--- config.mk ---
export PLATFORM = ihp-sg13g2
export DESIGN_NAME = aes_controller
export DESIGN_NICKNAME = d
export VERILOG_FILES = /design/src/rtl/aes_controller.sv
export SDC_FILE = /design/constraint.sdc
export NUM_CORES = 1
export LEC_CHECK = 0
export BUFFER_PORTS_ARGS = -buffer_cell sg13g2_buf_2
export CELL_PAD_IN_SITES_DETAIL_PLACEMENT = 0
export CELL_PAD_IN_SITES_GLOBAL_PLACEMENT = 2
export CORE_UTILIZATION = 33
export DETAILED_ROUTE_END_ITERATION = 10
export PLACE_DENSITY = 0.88
export SYNTH_ARGS = -nofsm -noshare
export SYNTH_HDL_FRONTEND = slang
export SYNTH_SLANG_ARGS = --single-unit
--- constraint.sdc ---
create_clock -name clk -period 2.5 [get_ports clk]
set_input_delay 0 -clock clk [delete_from_list [all_inputs] [get_ports clk]]
set_output_delay 0 -clock clk [all_outputs]
set_load 0.02 [all_outputs]
--- src/rtl/aes_controller.sv ---
// Sequencing FSM for a byte-serial AES-128 datapath: paces key load, key
// expansion, the rounds and the output drain from the datapath byte counter.
module aes_controller (
  input  logic       clk,
  input  logic       rst,
  input  logic       start,
  input  logic       decrypt_mode,
  input  logic [3:0] inner_state_counter,
  output logic       key_rd,
  output logic       data_rd,
  output logic       out_valid,
  output logic       busy,
  output logic       done,
  output logic       rst_synch,
  output logic       en_generator,
  output logic       encrypt,
  output logic       first_round,
  output logic [3:0] round_counter,
  output logic       read_key_in,
  output logic       load_round_key,
  output logic       save_round_key,
  output logic [7:0] addr_round_key_mem
);

  typedef enum logic [2:0] {
    IDLE, LOAD, ROUND, KLOAD, KEXP, DLOAD, DROUND, OUT
  } state_t;

  localparam logic [3:0] LAST_ROUND = 4'd10;

  state_t     state, state_next;
  logic [3:0] rnd, rnd_next;
  logic       encrypt_next;
  logic       last_byte;

  assign last_byte          = (inner_state_counter == 4'd15);
  assign busy               = (state != IDLE);
  assign addr_round_key_mem = {rnd, 4'b0000} + {4'b0000, inner_state_counter};

  always_ff @(posedge clk or negedge rst) begin
    if (!rst) begin
      state   <= IDLE;
      rnd     <= 4'd0;
      encrypt <= 1'b1;
    end else begin
      state   <= state_next;
      rnd     <= rnd_next;
      encrypt <= encrypt_next;
    end
  end

  // Every phase is 16 bytes long; transitions happen on byte 15 only.
  always_comb begin
    state_next     = state;
    rnd_next       = rnd;
    encrypt_next   = encrypt;
    key_rd         = 1'b0;
    data_rd        = 1'b0;
    out_valid      = 1'b0;
    done           = 1'b0;
    rst_synch      = 1'b0;
    en_generator   = 1'b0;
    first_round    = 1'b0;
    round_counter  = 4'd0;
    read_key_in    = 1'b0;
    load_round_key = 1'b0;
    save_round_key = 1'b0;

    case (state)
      IDLE: begin
        rst_synch = 1'b1;
        if (start) begin
          encrypt_next = ~decrypt_mode;
          rnd_next     = 4'd0;
          state_next   = decrypt_mode ? KLOAD : LOAD;
        end
      end
      LOAD: begin
        key_rd         = 1'b1;
        data_rd        = 1'b1;
        read_key_in    = 1'b1;
        first_round    = 1'b1;
        save_round_key = 1'b1;
        if (last_byte) begin
          state_next = ROUND;
          rnd_next   = 4'd1;
        end
      end
      ROUND: begin
        en_generator   = 1'b1;
        save_round_key = 1'b1;
        round_counter  = rnd;
        if (last_byte) begin
          if (rnd == LAST_ROUND) state_next = OUT;
          else                   rnd_next   = rnd + 4'd1;
        end
      end
      KLOAD: begin
        key_rd         = 1'b1;
        read_key_in    = 1'b1;
        save_round_key = 1'b1;
        if (last_byte) begin
          state_next = KEXP;
          rnd_next   = 4'd1;
        end
      end
      KEXP: begin
        en_generator   = 1'b1;
        save_round_key = 1'b1;
        round_counter  = rnd;
        if (last_byte) begin
          if (rnd == LAST_ROUND) state_next = DLOAD;
          else                   rnd_next   = rnd + 4'd1;
        end
      end
      DLOAD: begin
        data_rd        = 1'b1;
        first_round    = 1'b1;
        load_round_key = 1'b1;
        round_counter  = LAST_ROUND;
        if (last_byte) begin
          state_next = DROUND;
          rnd_next   = 4'd9;
        end
      end
      // Decryption recalls round keys from the top of memory downwards.
      DROUND: begin
        load_round_key = 1'b1;
        round_counter  = rnd;
        if (last_byte) begin
          if (rnd == 4'd0) state_next = OUT;
          else             rnd_next   = rnd - 4'd1;
        end
      end
      OUT: begin
        out_valid = 1'b1;
        if (last_byte) begin
          done       = 1'b1;
          state_next = IDLE;
          rnd_next   = 4'd0;
        end
      end
      default: state_next = IDLE;
    endcase
  end

endmodule

# Word level (Yosys, flattened, before mapping)
# Cells that the tools add are included.
[totals]
regBits = 8
output_inout_bits = 24
[classes]
addsub = 3
n_eq_ne = 24
n_mux = 32
bitwise_logic = 1
n_reduce_logical = 12
[op_table]
columns = ["operator", "n"]
rows = [
  ["$mux 3", 11],
  ["$mux 4", 8],
  ["$ne 2x2->1 const B", 13],
  ["$pmux 3 s8", 1],
  ["$pmux 4 s6", 1],
  ["$eq 3x3->1 const B", 4],
  ["$reduce_and 11->1", 1],
  ["$mux 1", 9],
  ["$add 8x4->8", 1],
  ["$eq 4x4->1 const B", 2],
  ["$pmux 4 s2", 1],
  ["$reduce_and 8->1", 1],
  ["$reduce_or 2->1", 4],
  ["$eq 3x2->1 const B", 2],
  ["$add 4x1->4 const B", 1],
  ["$logic_not 4->1", 1],
  ["$ne 2x1->1 const B", 2],
  ["$reduce_or 4->1", 1],
  ["$sub 4x1->4 const B", 1],
  ["$eq 3x1->1 const B", 1],
  ["$logic_not 3->1", 1],
  ["$reduce_bool 3->1", 1],
  ["$reduce_or 3->1", 1],
  ["$mux 2", 1],
  ["2 further kinds", 2],
]

# Logic depth before layout (Yosys ltp)
# Gate-level depths: netlist of the first run.
[depth]
ltp_word = 4
ltp_mapped = 6
mapped_depth_nobuf = 5

# Worst setup path after synthesis of the first run
# Ideal clock, no wire load.
[synth_path]
kind = "register to register"
start = "reg rnd[2]"
end = "reg rnd[3]"
arrival_time_ns = 0.925
required_ns = 2.365
setup_slack_ns = 1.440
path_stages_with_launch = 7
path_buffers = 1
synth_period_minus_slack_ns = 1.060
path_cell_list = "dfrbpq_1 > buf_8 > or2_2 > or3_2 > a21o_1 > and3_1 > nor4_2"
[synth_between]
elab_chain_cells = 4
word_cells_on_any_way = 12
classes_between = "2 x add/sub; 3 x eq/ne; 5 x mux; 2 x reduce/logical"
[synth_rtl]
columns = ["item", "line_no", "source"]
rows = [
  ["start, declared", "32", "logic [3:0] rnd, rnd_next;"],
  ["start signal, assigned", "47", "rnd <= rnd_next;"],
  ["$add 4x1->4 or $sub 4x1->4 (tied branches)", "95, 113, 132", ""],
  ["$mux 4, on equally long branches", "94, 112, 131", ""],
  ["$mux 4, on equally long branches", "111, 130", ""],
  ["$pmux 4 s6", "69", "case (state)"],
]
# Several ways; a longest one is shown, not always the timed one. The select of a mux whose other input is x is not followed.
# A chain may end at the register's enable or synchronous reset.

# Worst setup path in the final report of the first run
[layout_path]
start = "reg state[1]"
end = "reg rnd[1]"
[layout_between]
elab_chain_cells = 4
word_cells_on_any_way = 20
classes_between = "15 x eq/ne; 1 x mux; 4 x reduce/logical"
[layout_rtl]
columns = ["item", "line_no", "source"]
rows = [
  ["start, declared", "31", "state_t state, state_next;"],
  ["start signal, assigned", "46", "state <= state_next;"],
  ["$eq 3x2->1 (tied with other cells)", "69", ""],
  ["$reduce_or 2->1 (no line)", "n/a", ""],
  ["$ne 2x1->1 (no line) or $ne 2x2->1 (tied branches)", "n/a", ""],
  ["$reduce_and 8->1 (no line)", "n/a", ""],
]
# Several ways; a longest one is shown, not always the timed one.

==> results list, run 1 <==
- Number of standard cells after synthesis: approximately 130
- STA classifies the critical path endpoint as a register.
* Area of the mapped netlist: 1610 µm²
- Number of library cell types mapped by synthesis: 33
* Slew at the pin closest to its max-slew limit: 0.262 ns
- Total cell area at the placement stage: 1790 µm²
- The congestion estimate from routability-driven global placement came to 0.537.
- Across the VDD grid, the largest voltage drop is 759 µV.
- Initial standard-cell utilization of the core: 34.0%
- In this run, post-CTS hold repair placed 0 buffers.
* Required arrival time at the worst endpoint: 2.54 ns
- DRC marker count from the first detailed-route iteration: 59
- Total number of vias: 956
- Final design instance area without fill: 1840 µm²
- Final sum of negative setup slack: 0 ns
- The tree is rooted in a buf_4.
- The run finished with clean final reports.
- Setup violations remaining at the end of the flow were counted as 0.
- Global routing used roughly 5.1% of the available tracks across all layers.
- Total detailed-routing wirelength: 3740 µm
- Between clock sinks in the finished design, the worst skew comes to ~0.00073 ns.
- Entering global routing, the biggest net connects 9 pins.
- Dividing total power by cell area gives a power density of 178 nW/µm².
- The net count of the finished layout is between 150 and 200.
- Post-CTS setup buffer count: 0
* Number of tapcells: 0
- TritonCTS created 3 clock buffers.
- Worst rel slew slack: 89.5%
- TritonRoute pass-1 iters: 4
- The number of antenna violations at the first check in global routing was 0.
- Post-CTS resize count: 0
- Final Hold Viols: 0
- The total overflow left after global routing is 0.
* Final core utilization: between 30 and 40%
* Clk sink count: 8
- Time the worst path needs with I/O delays and setup: 1.38 ns
- Number of storage elements in the synthesis netlist: 8
- Of all cell types, the one taking the most synthesized area is dfrbpq_1.
* Maximum clock path buffer count: 2
- Maximum Capacitance Violations: 0
- Clock insertion delay at the later pin of the skew report: about 0.17 ns
- The analysis attributes to cell leakage a power of approximately 190 nW.
- Yosys attributes the largest share of cell area to dfrbpq_1 (24%), nor2_1 (6.8%), buf_8 (5.9%), a21oi_1 (5.1%), nand2_1 (5.0%).
- For this design the top-level I/O count stands at 32.
- The die is 105 µm tall.
- The number of max-fanout violations in the final report is 0.
* Post-DP HPWL: approximately 3100 µm
- For this run, the top clock speed supported by timing is 727 MHz.
- Synth Area per Inst: approximately 13 µm²
- Share of post-route cells with drive strength above 1: roughly 31%
- The critical path is of the register to register type.
- Data on the critical path arrives at its endpoint at between 1 and 1.5 ns.
* DRC viols: 0
- In the routed layout, each cell is associated on average with a via count of a little over 6.
- Clock transition at the register clock pins on the worst setup and hold paths after CTS: 0.04 ns
* Yosys Warn Count: 1
- After detailed routing, the average wire length per cell comes to about 24 µm.
- The die covers 11000 µm².
- STA classifies the critical path startpoint as a register.
* Area share of the largest cell type after synthesis: 24.3%
- Relative to the synthesized area, the layout overhead comes to 14.1%.
- Crit-path max FO: 8
- Count of pins over their slew limit: 0
- The die is between 100 and 150 µm wide.
- After filler insertion, the fill cell instance count of the layout stands at 329.
* Class of the most critical hold timing path: primary input to register
* Global-route wire length before repair: 6230 µm
* Core Box Area: 4740 µm²
* Total nets after synthesis: 134
- TritonCTS built the clock tree.
- After floorplanning, the core was divided into 18 placement rows.
- Vias in the first global route: approximately 960
- Sequential elements use 24.3% of the synthesized area.
- Post-route fraction of the period consumed by the critical path: 55.0%
* Count of antenna diodes in the layout: 0
- Number of buffer cells added on primary ports: 31
* Routed Antenna Nets: 0
- In this run the number of H-tree levels came out at 1.
- Setup repair after global routing left no endpoint under its margin.
## worst max-delay path, stage by stage, from the launching register on
cell and delay [ns]:
dfrbpq_1 0.27, buf_1 0.21, xnor2_1 0.26, nor4_2 0.12
nor4_2 0.18, nand2b_1 0.11, nand4_1 0.10
## metrics by stage
| stage | setup slack (ns) | cells | total power [W] | hold slack, ns |
|---|---|---|---|---|
| 2_1_floorplan | 1.44 | 126 | 0.000230 | 0.0914 |
| 3_3_place_gp | 1.20 | 154 | 0.000252 | 0.158 |
| 3_5_place_dp | 1.14 | 154 | 0.000254 | 0.161 |
| 4_1_cts | 1.14 | 157 | 0.000330 | 0.0333 |
| 5_1_grt | 1.01 | 157 | 0.000345 | 0.0404 |
| 6_report | 1.12 | 157 | 0.000327 | 0.0336 |
## registers in the layout, indices dropped and copies added (netlist names)
name / cells
rnd: 4
encrypt: 1
state: 3
## cell families after synthesis
group,share of synthesized area (%)
simple gates,41.9
buf+inv,14.1
compound gates,13.5
flops,24.3
xor+xnor,2.70
mux,3.49
## power by group
group | internal [W] | switching (W) | total, W
Sequential | 0.000177 | 0.00000355 | 0.000180
Combinational | 0.0000288 | 0.0000415 | 0.0000703
Clock | 0.0000439 | 0.0000325 | 0.0000766
## cells in the mapped netlist (all sizes together)
cell and n:
dfrbpq 8, nand2b 1, nor3 8, nand3 6
inv 10, a21oi 9, nor4 5, or2 6
or3 2, nand4 3, nand2 12, or4 1
nand3b 3, buf 13, nor2 15, xnor2 3
o21ai 6, and2 1, mux2 3, and3 3
and4 1, a21o 3, a22oi 4
## metal layers
| layer | global-route usage (%) | wire [µm] |
|---|---|---|
| Metal2 | 14.3 | 2100 |
| Metal3 | 7.15 | 1560 |
| Metal4 | 0 | 86 |
| Metal5 | 0 | 0 |
## placed cells by master (no fill, tap or decap), types with 2 or more instances in the layout
master    instances
o21ai_1           6
xnor2_1           3
a21oi_1           9
buf_4             3
nand4_1           3
a21o_1            3
nand3_1           6
dfrbpq_1          8
nand3b_1          3
nor4_1            2
nor4_2            3
or2_1             3
nor3_2            2
a22oi_1           4
nand2_1          11
nor3_1            6
buf_2            31
buf_1            10
mux2_1            2
inv_1             9
nor2_1           15
and3_1            3
or2_2             3
## final timing paths
check	end	depth (start not counted)	slack (ns)	startpoint
setup / recovery	rnd[1]	6	1.12	state[1]
hold / removal	encrypt	2	0.03	decrypt_mode
setup reg to reg	rnd[1]	6	1.12	state[1]
hold reg to reg	encrypt	1	0.32	encrypt
max in group asynchronous	rnd[3]	1	2.38	rst
min in group asynchronous	state[1]	1	0.10	rst
## layout make-up
class	instances	area, µm²	share of cell area, %
Multi-Input combinational cell	95	992	54.0
Clock buffer	3	43.5	2.37
Sequential cell	8	392	21.3
Timing Repair Buffer	41	354	19.2
Inverter	10	56.2	3.06
Power figures use the tool's default switching activity.
==> run 2: changes to the inputs <==
--- a/config.mk
+++ b/config.mk
@@ -8,9 +8,9 @@
 export BUFFER_PORTS_ARGS = -buffer_cell sg13g2_buf_2
 export CELL_PAD_IN_SITES_DETAIL_PLACEMENT = 0
 export CELL_PAD_IN_SITES_GLOBAL_PLACEMENT = 2
-export CORE_UTILIZATION = 33
+export CORE_UTILIZATION = 31
 export DETAILED_ROUTE_END_ITERATION = 10
-export PLACE_DENSITY = 0.88
+export PLACE_DENSITY = 0.83
 export SYNTH_ARGS = -nofsm -noshare
 export SYNTH_HDL_FRONTEND = slang
 export SYNTH_SLANG_ARGS = --single-unit
==> constraint.sdc (replaced) <==
create_clock -name clk -period 1.3 [get_ports clk]
set_input_delay 0 -clock clk [delete_from_list [all_inputs] [get_ports clk]]
set_output_delay 0 -clock clk [all_outputs]
set_load 0.02 [all_outputs]
==> run 2 against run 1 <==
Effect of this change: first-iteration DRC count increased by 63%; worst setup slack lost 1.0 ns; routed wire length decreased by 1.3%; register-to-register slack got worse by 1.0 ns; critical path depth did not move; total power grew 93%; clock power up 91%; largest power group unchanged; final area rose by 1.2%; non-clock buffer count up 3; maximum frequency is 17% higher.
==> results list, run 2 (synthesized netlist as in run 1, its figures left out) <==
- Static timing analysis puts the maximum clock frequency at between 800 and 900 MHz.
* Die area: 11500 µm²
- Setup-failing EPs final: 0
* TritonRoute pass-1 iters: 4
* Class of the most critical hold timing path: primary input to register
- Clk sink count: 8
- The analysis attributes to cell leakage a power of 195 nW.
- For this block, the initial DRC count from the detailed router was 96.
- In this run the power density over the cells is 339 nW/µm².
- Using the TritonRoute via totals, the vias-per-cell ratio works out to 6.09.
- Crit path arrival time: 1.21 ns
- The detailed router put a total of 2150 µm of wire on Metal2.
- For the pin with the worst max-slew slack, the measured transition is 0.252 ns.
- GP Congestion: 0.472
- Vias in the first global route: between 900 and 1000
- 0 antenna diodes ended up in the layout.
* Number of buffers added by the clock tree synthesis step: 3
- Buffer and inverter count on the worst path: 1
- H-tree Lvls: 1
- Routed signal wires occupy layers up through Metal5.
- Total number of vias: 974
* Total congestion overflow after global routing: 0
- Master of the slowest instance on the critical path: dfrbpq_1
* Routed Antenna Nets: 0
- For this design the top-level I/O count stands at 32.
* Cells along the critical path: buf_1 > nor3_2 > a21oi_1 > a21oi_1 > nor3_1 > nor4_2
- RSZ-0062 raised after global routing: false
- The clock passes through at most 2 buffers.
- Along the worst path, the maximum fanout reaches 6.
- Total detailed-routing wirelength: roughly 3700 µm
- The worst setup path is of the register to register kind.
- In this design, the stage delay of the slowest critical-path cell is approximately 0.23 ns.
- The number of hold buffers added after CTS was 0.
- The tool flagged a number of max-cap violations equal to 0.
- The worst-case IR drop observed on VDD is 2600 µV.
* Pins over their fanout limit: 0
- Required arrival time at the worst endpoint: 1.33 ns
- The largest registers in the layout are rnd x4, state x3, encrypt x1.
* Core Box Area: 4870 µm²
- The number of setup buffers added after CTS is 0.
- After detailed routing, the average wire length per cell comes to 23.1 µm.
- Count of pins over their slew limit: 0
* Worst rel slew slack: between 80% and 90%
- Detailed routing placed a total of 74 µm of wire on Metal4.
* Number of rows in the core area: 18
* Kind of cell adding the most delay to the critical path: simple AND/OR/NAND/NOR gates
- The first global-routing pass estimated 6140 µm of wire.
- STA classifies the critical path startpoint as a register.
* Initial antenna violation count: 0
- In the layout the commonest cells are buf_2 (31), nor2_1 (15), buf_1 (13), nand2_1 (11).
- The routed design uses 1450 µm of Metal3 wire.
- In the global route stage, overall resource usage came out at 4.75%.
* Number of buffer cells added on primary ports: 31
- The clock arrives with 0.00229 ns of skew.
* Leading cell type in the layout, fill and taps excluded: buf_2
- Clock transition at the register clock pins on the worst setup and hold paths after CTS: 0.04 ns
- Overall power consumption: 0.000630 W
- In this design, the critical path's most frequently occurring cell is a21oi_1.
- Net count of the finished layout: 170
* Post-route fraction of the period consumed by the critical path: 90.3%
* Max FFs per register: 4
- For this floorplan the total number of well-tap instances is 0.
- Clock insertion delay at the later pin of the skew report: 0.16 ns
- DRC viols: 0
- Entering global routing, the biggest net connects 9 pins.
- The clock period could shrink to 1.17 ns.
* Synthesis-to-layout area growth: 15.4%
- Final sum of negative setup slack: 0 ns
- Share of post-route cells with drive strength above 1: 30.0%
- Largest Register: rnd
- The number of failing hold endpoints at the final stage came to 0.
- The initial utilization of the core area, before any placement, comes to around a third.
- Once detailed placement completed, the half-perimeter wirelength came to 3090 µm.
* Root buffer cell: buf_4
- Chip Height: 107 µm
* Clock tree from TritonCTS: done
- Final core utilization: a little under two fifths
- STA classifies the critical path endpoint as a register.
- The flow ran to the end, and the final reports show no timing, DRC or antenna violations.
- The number of gates resized after CTS was 0.
- Die width: 107 µm
[run 2: stage by stage]
| step | hold slack (ns) | setup slack, ns | cell area [µm²] | cells |
|---|---|---|---|---|
| finish | 0.0333 | 0.126 | 1860 | 160 |
| global route | 0.0327 | 0.0113 | 1860 | 160 |
| CTS | 0.0299 | 0.116 | 1860 | 160 |
| detailed placement | 0.158 | 0.128 | 1820 | 157 |
| global placement | 0.159 | 0.100 | 1820 | 157 |
| floorplan | 0.0914 | 0.240 | 1610 | 126 |
[run 2: layout make-up]
type	count	area [µm²]
clock buffer	3	43.5
fill	327	3010
inverter	10	56.2
multi-input combinational	95	992
sequential	8	392
timing repair buffer	44	376
[run 2: worst register-to-register path: stages, from the launching register on]
cell and delay, ns:
dfrbpq_1 0.23, buf_1 0.16, nor3_2 0.18, a21oi_1 0.09, a21oi_1 0.17, nor3_1 0.10
nor4_2 0.13
[run 2: worst paths after layout]
check	start	to	slack, ns	cells past startpoint
worst max-delay path	state[1]	rnd[3]	0.13	6
max in group asynchronous	rst	state[2]	1.18	1
worst min-delay path	decrypt_mode	encrypt	0.03	2
min in group asynchronous	rst	rnd[3]	0.10	1
worst max register to register	state[1]	rnd[3]	0.13	6
worst min register to register	encrypt	encrypt	0.32	1
[run 2: where the power goes]
part | internal (W) | total [W] | switching, W
clock network | 0.0000845 | 0.000146 | 0.0000616
registers | 0.000340 | 0.000350 | 0.0000100
logic | 0.0000553 | 0.000134 | 0.0000787
total | 0.000480 | 0.000630 | 0.000150
[run 2: per-layer routing]
layer | up-vias | track usage, %
Metal1 | 505 | -
Metal2 | 448 | 13.0
Metal4 | 2 | 0
Metal5 | - | 0
Metal3 | 19 | 6.74
==> run 3: changes to the inputs <==
--- a/config.mk
+++ b/config.mk
@@ -11,6 +11,7 @@
 export CORE_UTILIZATION = 31
 export DETAILED_ROUTE_END_ITERATION = 10
 export PLACE_DENSITY = 0.83
+export RECOVER_POWER = 100
 export SYNTH_ARGS = -nofsm -noshare
 export SYNTH_HDL_FRONTEND = slang
 export SYNTH_SLANG_ARGS = --single-unit
==> run 3 against run 2 <==
Effect of this change: core utilization decreased by 0.97 points; critical path depth unchanged; sequential power about the same; final area decreased by 2.5%; maximum frequency increased by 0.58%; register-to-register slack about the same; combinational power decreased by 5%; non-clock buffer count unchanged; via count decreased by 0.92%; flip-flop and latch count unchanged; critical path type unchanged; critical endpoint is now rnd[2]; highest routed layer is now Metal4.
==> results list, run 3 (synthesized netlist as in run 1, its figures left out) <==
* Worst path setup slack after routing: around 0.13 ns
* Power density of the placed cells: 343 nW/µm²
- The largest individual stage delay along the critical path comes from the cell dfrbpq_1.
* Net count of the finished layout: 170
* Setup-failing EPs final: 0
- Dividing the detail-routed via count by the number of cells gives 6.03.
- The largest registers in the layout are rnd x4, state x3, encrypt x1.
* Final Hold Viols: 0
- The initial utilization of the core area, before any placement, comes to about 33%.
- Crit path arrival time: 1.22 ns
* Max incr delay on CP: roughly 0.23 ns
- Highest achievable clock rate: 857 MHz
* DR WL Metal4: about 80 µm
- At the pin with the least slew margin, the transition time is around 0.26 ns.
* Post-DR wirelength/cell: roughly 23 µm
- Buffers placed on the I/O ports in this run total 31.
- For this block, the initial DRC count from the detailed router was 83.
* Count of fill cells added during filler insertion: 334
- VDD sags by at most 3440 µV.
* Total number of vias: 965
* Minimum setup slack after placement: 0.128 ns
* Largest Register: rnd
* H-tree Lvls: 1
* Startpoint types: register
- Total detailed-routing wirelength: ~3700 µm
- Final design instance area without fill: 1810 µm²
- Global-route wire length before repair: a little over 6000 µm
* Largest net degree at the start of global routing: 9
- Routed Antenna Nets: 0
- Setup total negative slack on the finished layout was measured at 0 ns.
- Crit-path max FO: 6
- The final max-slew violation count came to 0.
* Max FFs per register: 4
- Total cell area at the placement stage: 1820 µm²
- Post-route fraction of the period consumed by the critical path: between 80% and 90%
- The number of antenna violations at the first check in global routing was 0.
- The run finished with clean final reports.
- CP dominant cell by count: a21oi_1
- Leading cell types in the layout, fill and taps excluded: buf_1 (36), nor2_1 (15), nand2_1 (12), inv_1 (10), a21oi_1 (9)
- The worst setup path is of the register to register kind.
- The number of setup buffers added after CTS is 0.
- Standby leakage power: 195 nW
- Clock skew on the completed layout was measured at about 0.0030 ns.
- Die area: about 11000 µm²
- In this run the core area contains 18 standard-cell rows.
* Synthesis-to-layout area growth: 12.5%
- DRC viols: 0
- WL Metal3: 1460 µm
* Core Box Area: ~4900 µm²
- STA classifies the critical path endpoint as a register.
- After detailed routing, the wire length on Metal2 is approximately 2100 µm.
* Required arrival time at the worst endpoint: about 1.4 ns
- TritonRoute pass-1 iters: 4
* Cells along the critical path: buf_1 > nor3_2 > a21oi_1 > a21oi_1 > nor2_1 > mux2_2
- Vias in the first global route: 984
- The number of max-fanout violations in the final report is 0.
- 32 I/O pins were placed.
- The tree is rooted in a buf_4.
- Clock insertion delay at the later pin of the skew report: 0.16 ns
- Counting every sink on the clock net gives 8.
- Post-DP HPWL: 3090 µm
- Class of the most critical hold timing path: primary input to register
* Chip Height: about 110 µm
- Gates resized during post-CTS repair numbered 0.
- TritonCTS built the clock tree.
* RSZ-0062 raised after global routing: false
* Number of tapcells: 0
- Maximum clock path buffer count: 2
- 0 antenna diodes ended up in the layout.
- Global-route usage over all layers: 4.75%
- GP Congestion: 0.472
* # hold bufs at CTS: 0
- Worst rel slew slack: approximately nine tenths
* Number of buffers added by the clock tree synthesis step: 3
- Across the run, the number of max-cap violations was 0.
- In the final layout, the share of cells above drive strength 1 is 14.4%.
- The worst path needs 1.17 ns of the cycle, external delays included.
- Clock transition at the register clock pins on the worst setup and hold paths after CTS: ~0.040 ns
* Die width: 107 µm
- Leaving out fill and tap cells, the most frequent cell in the layout is buf_1.
- For this run the aggregate overflow at the end of global routing stands at 0.
## run 3: cell count changes in the layout (fill, tap and decap cells not counted)
cell and delta:
buf_1 +23, buf_2 -23, inv_1 +1, inv_2 -1
nand2_1 +1, nand2_2 -1
## run 3: layer usage
metal	track usage, %	share of wire, %	vias to the layer above
Metal1	-	-	504
Metal2	13.0	58	446
Metal3	6.74	40	15
Metal4	0	2.2	0
Metal5	0	0	-
## run 3: worst max-delay path, delay by kind of cell, from the launching register on
family	cells	cell delay, ns
and+or+nand+nor	2	0.20
muxes	1	0.19
AOI/OAI and AO/OA	2	0.26
buffers and inverters	1	0.18
DFF	1	0.23
## run 3: layout make-up
cell class                      count  area (µm²)  share of cell area (%)
Multi-Input combinational cell     95         989                    54.6
Timing Repair Buffer               44         334                    18.4
Inverter                           10        54.4                    3.00
Sequential cell                     8         392                    21.6
Clock buffer                        3        43.5                    2.40
## run 3: power by group
group / switching (W) / internal [W]
Clock: 0.0000596 / 0.0000844
Sequential: 0.00000993 / 0.000340
Combinational: 0.0000783 / 0.0000488
Total: 0.000148 / 0.000473
## run 3: path summary, 6_finish.rpt
path | start | to | slack [ns] | depth (start not counted)
max | state[1] | rnd[2] | 0.13 | 6
max in group asynchronous | rst | state[2] | 1.06 | 1
min in group asynchronous | rst | rnd[3] | 0.22 | 1
min reg2reg | encrypt | encrypt | 0.32 | 1
min | decrypt_mode | encrypt | 0.04 | 2
max reg2reg | state[1] | rnd[2] | 0.13 | 6
## run 3: through the flow
step	power [W]	hold WS (ns)	utilization, %	std cells
3_3_place_gp	0.000486	0.159	37.3	157
4_1_cts	0.000629	0.0299	38.2	160
6_report	0.000621	0.0351	37.2	160
5_1_grt	0.000652	0.0327	37.2	160
2_1_floorplan	0.000442	0.0914	-	126
3_5_place_dp	0.000489	0.158	37.3	157
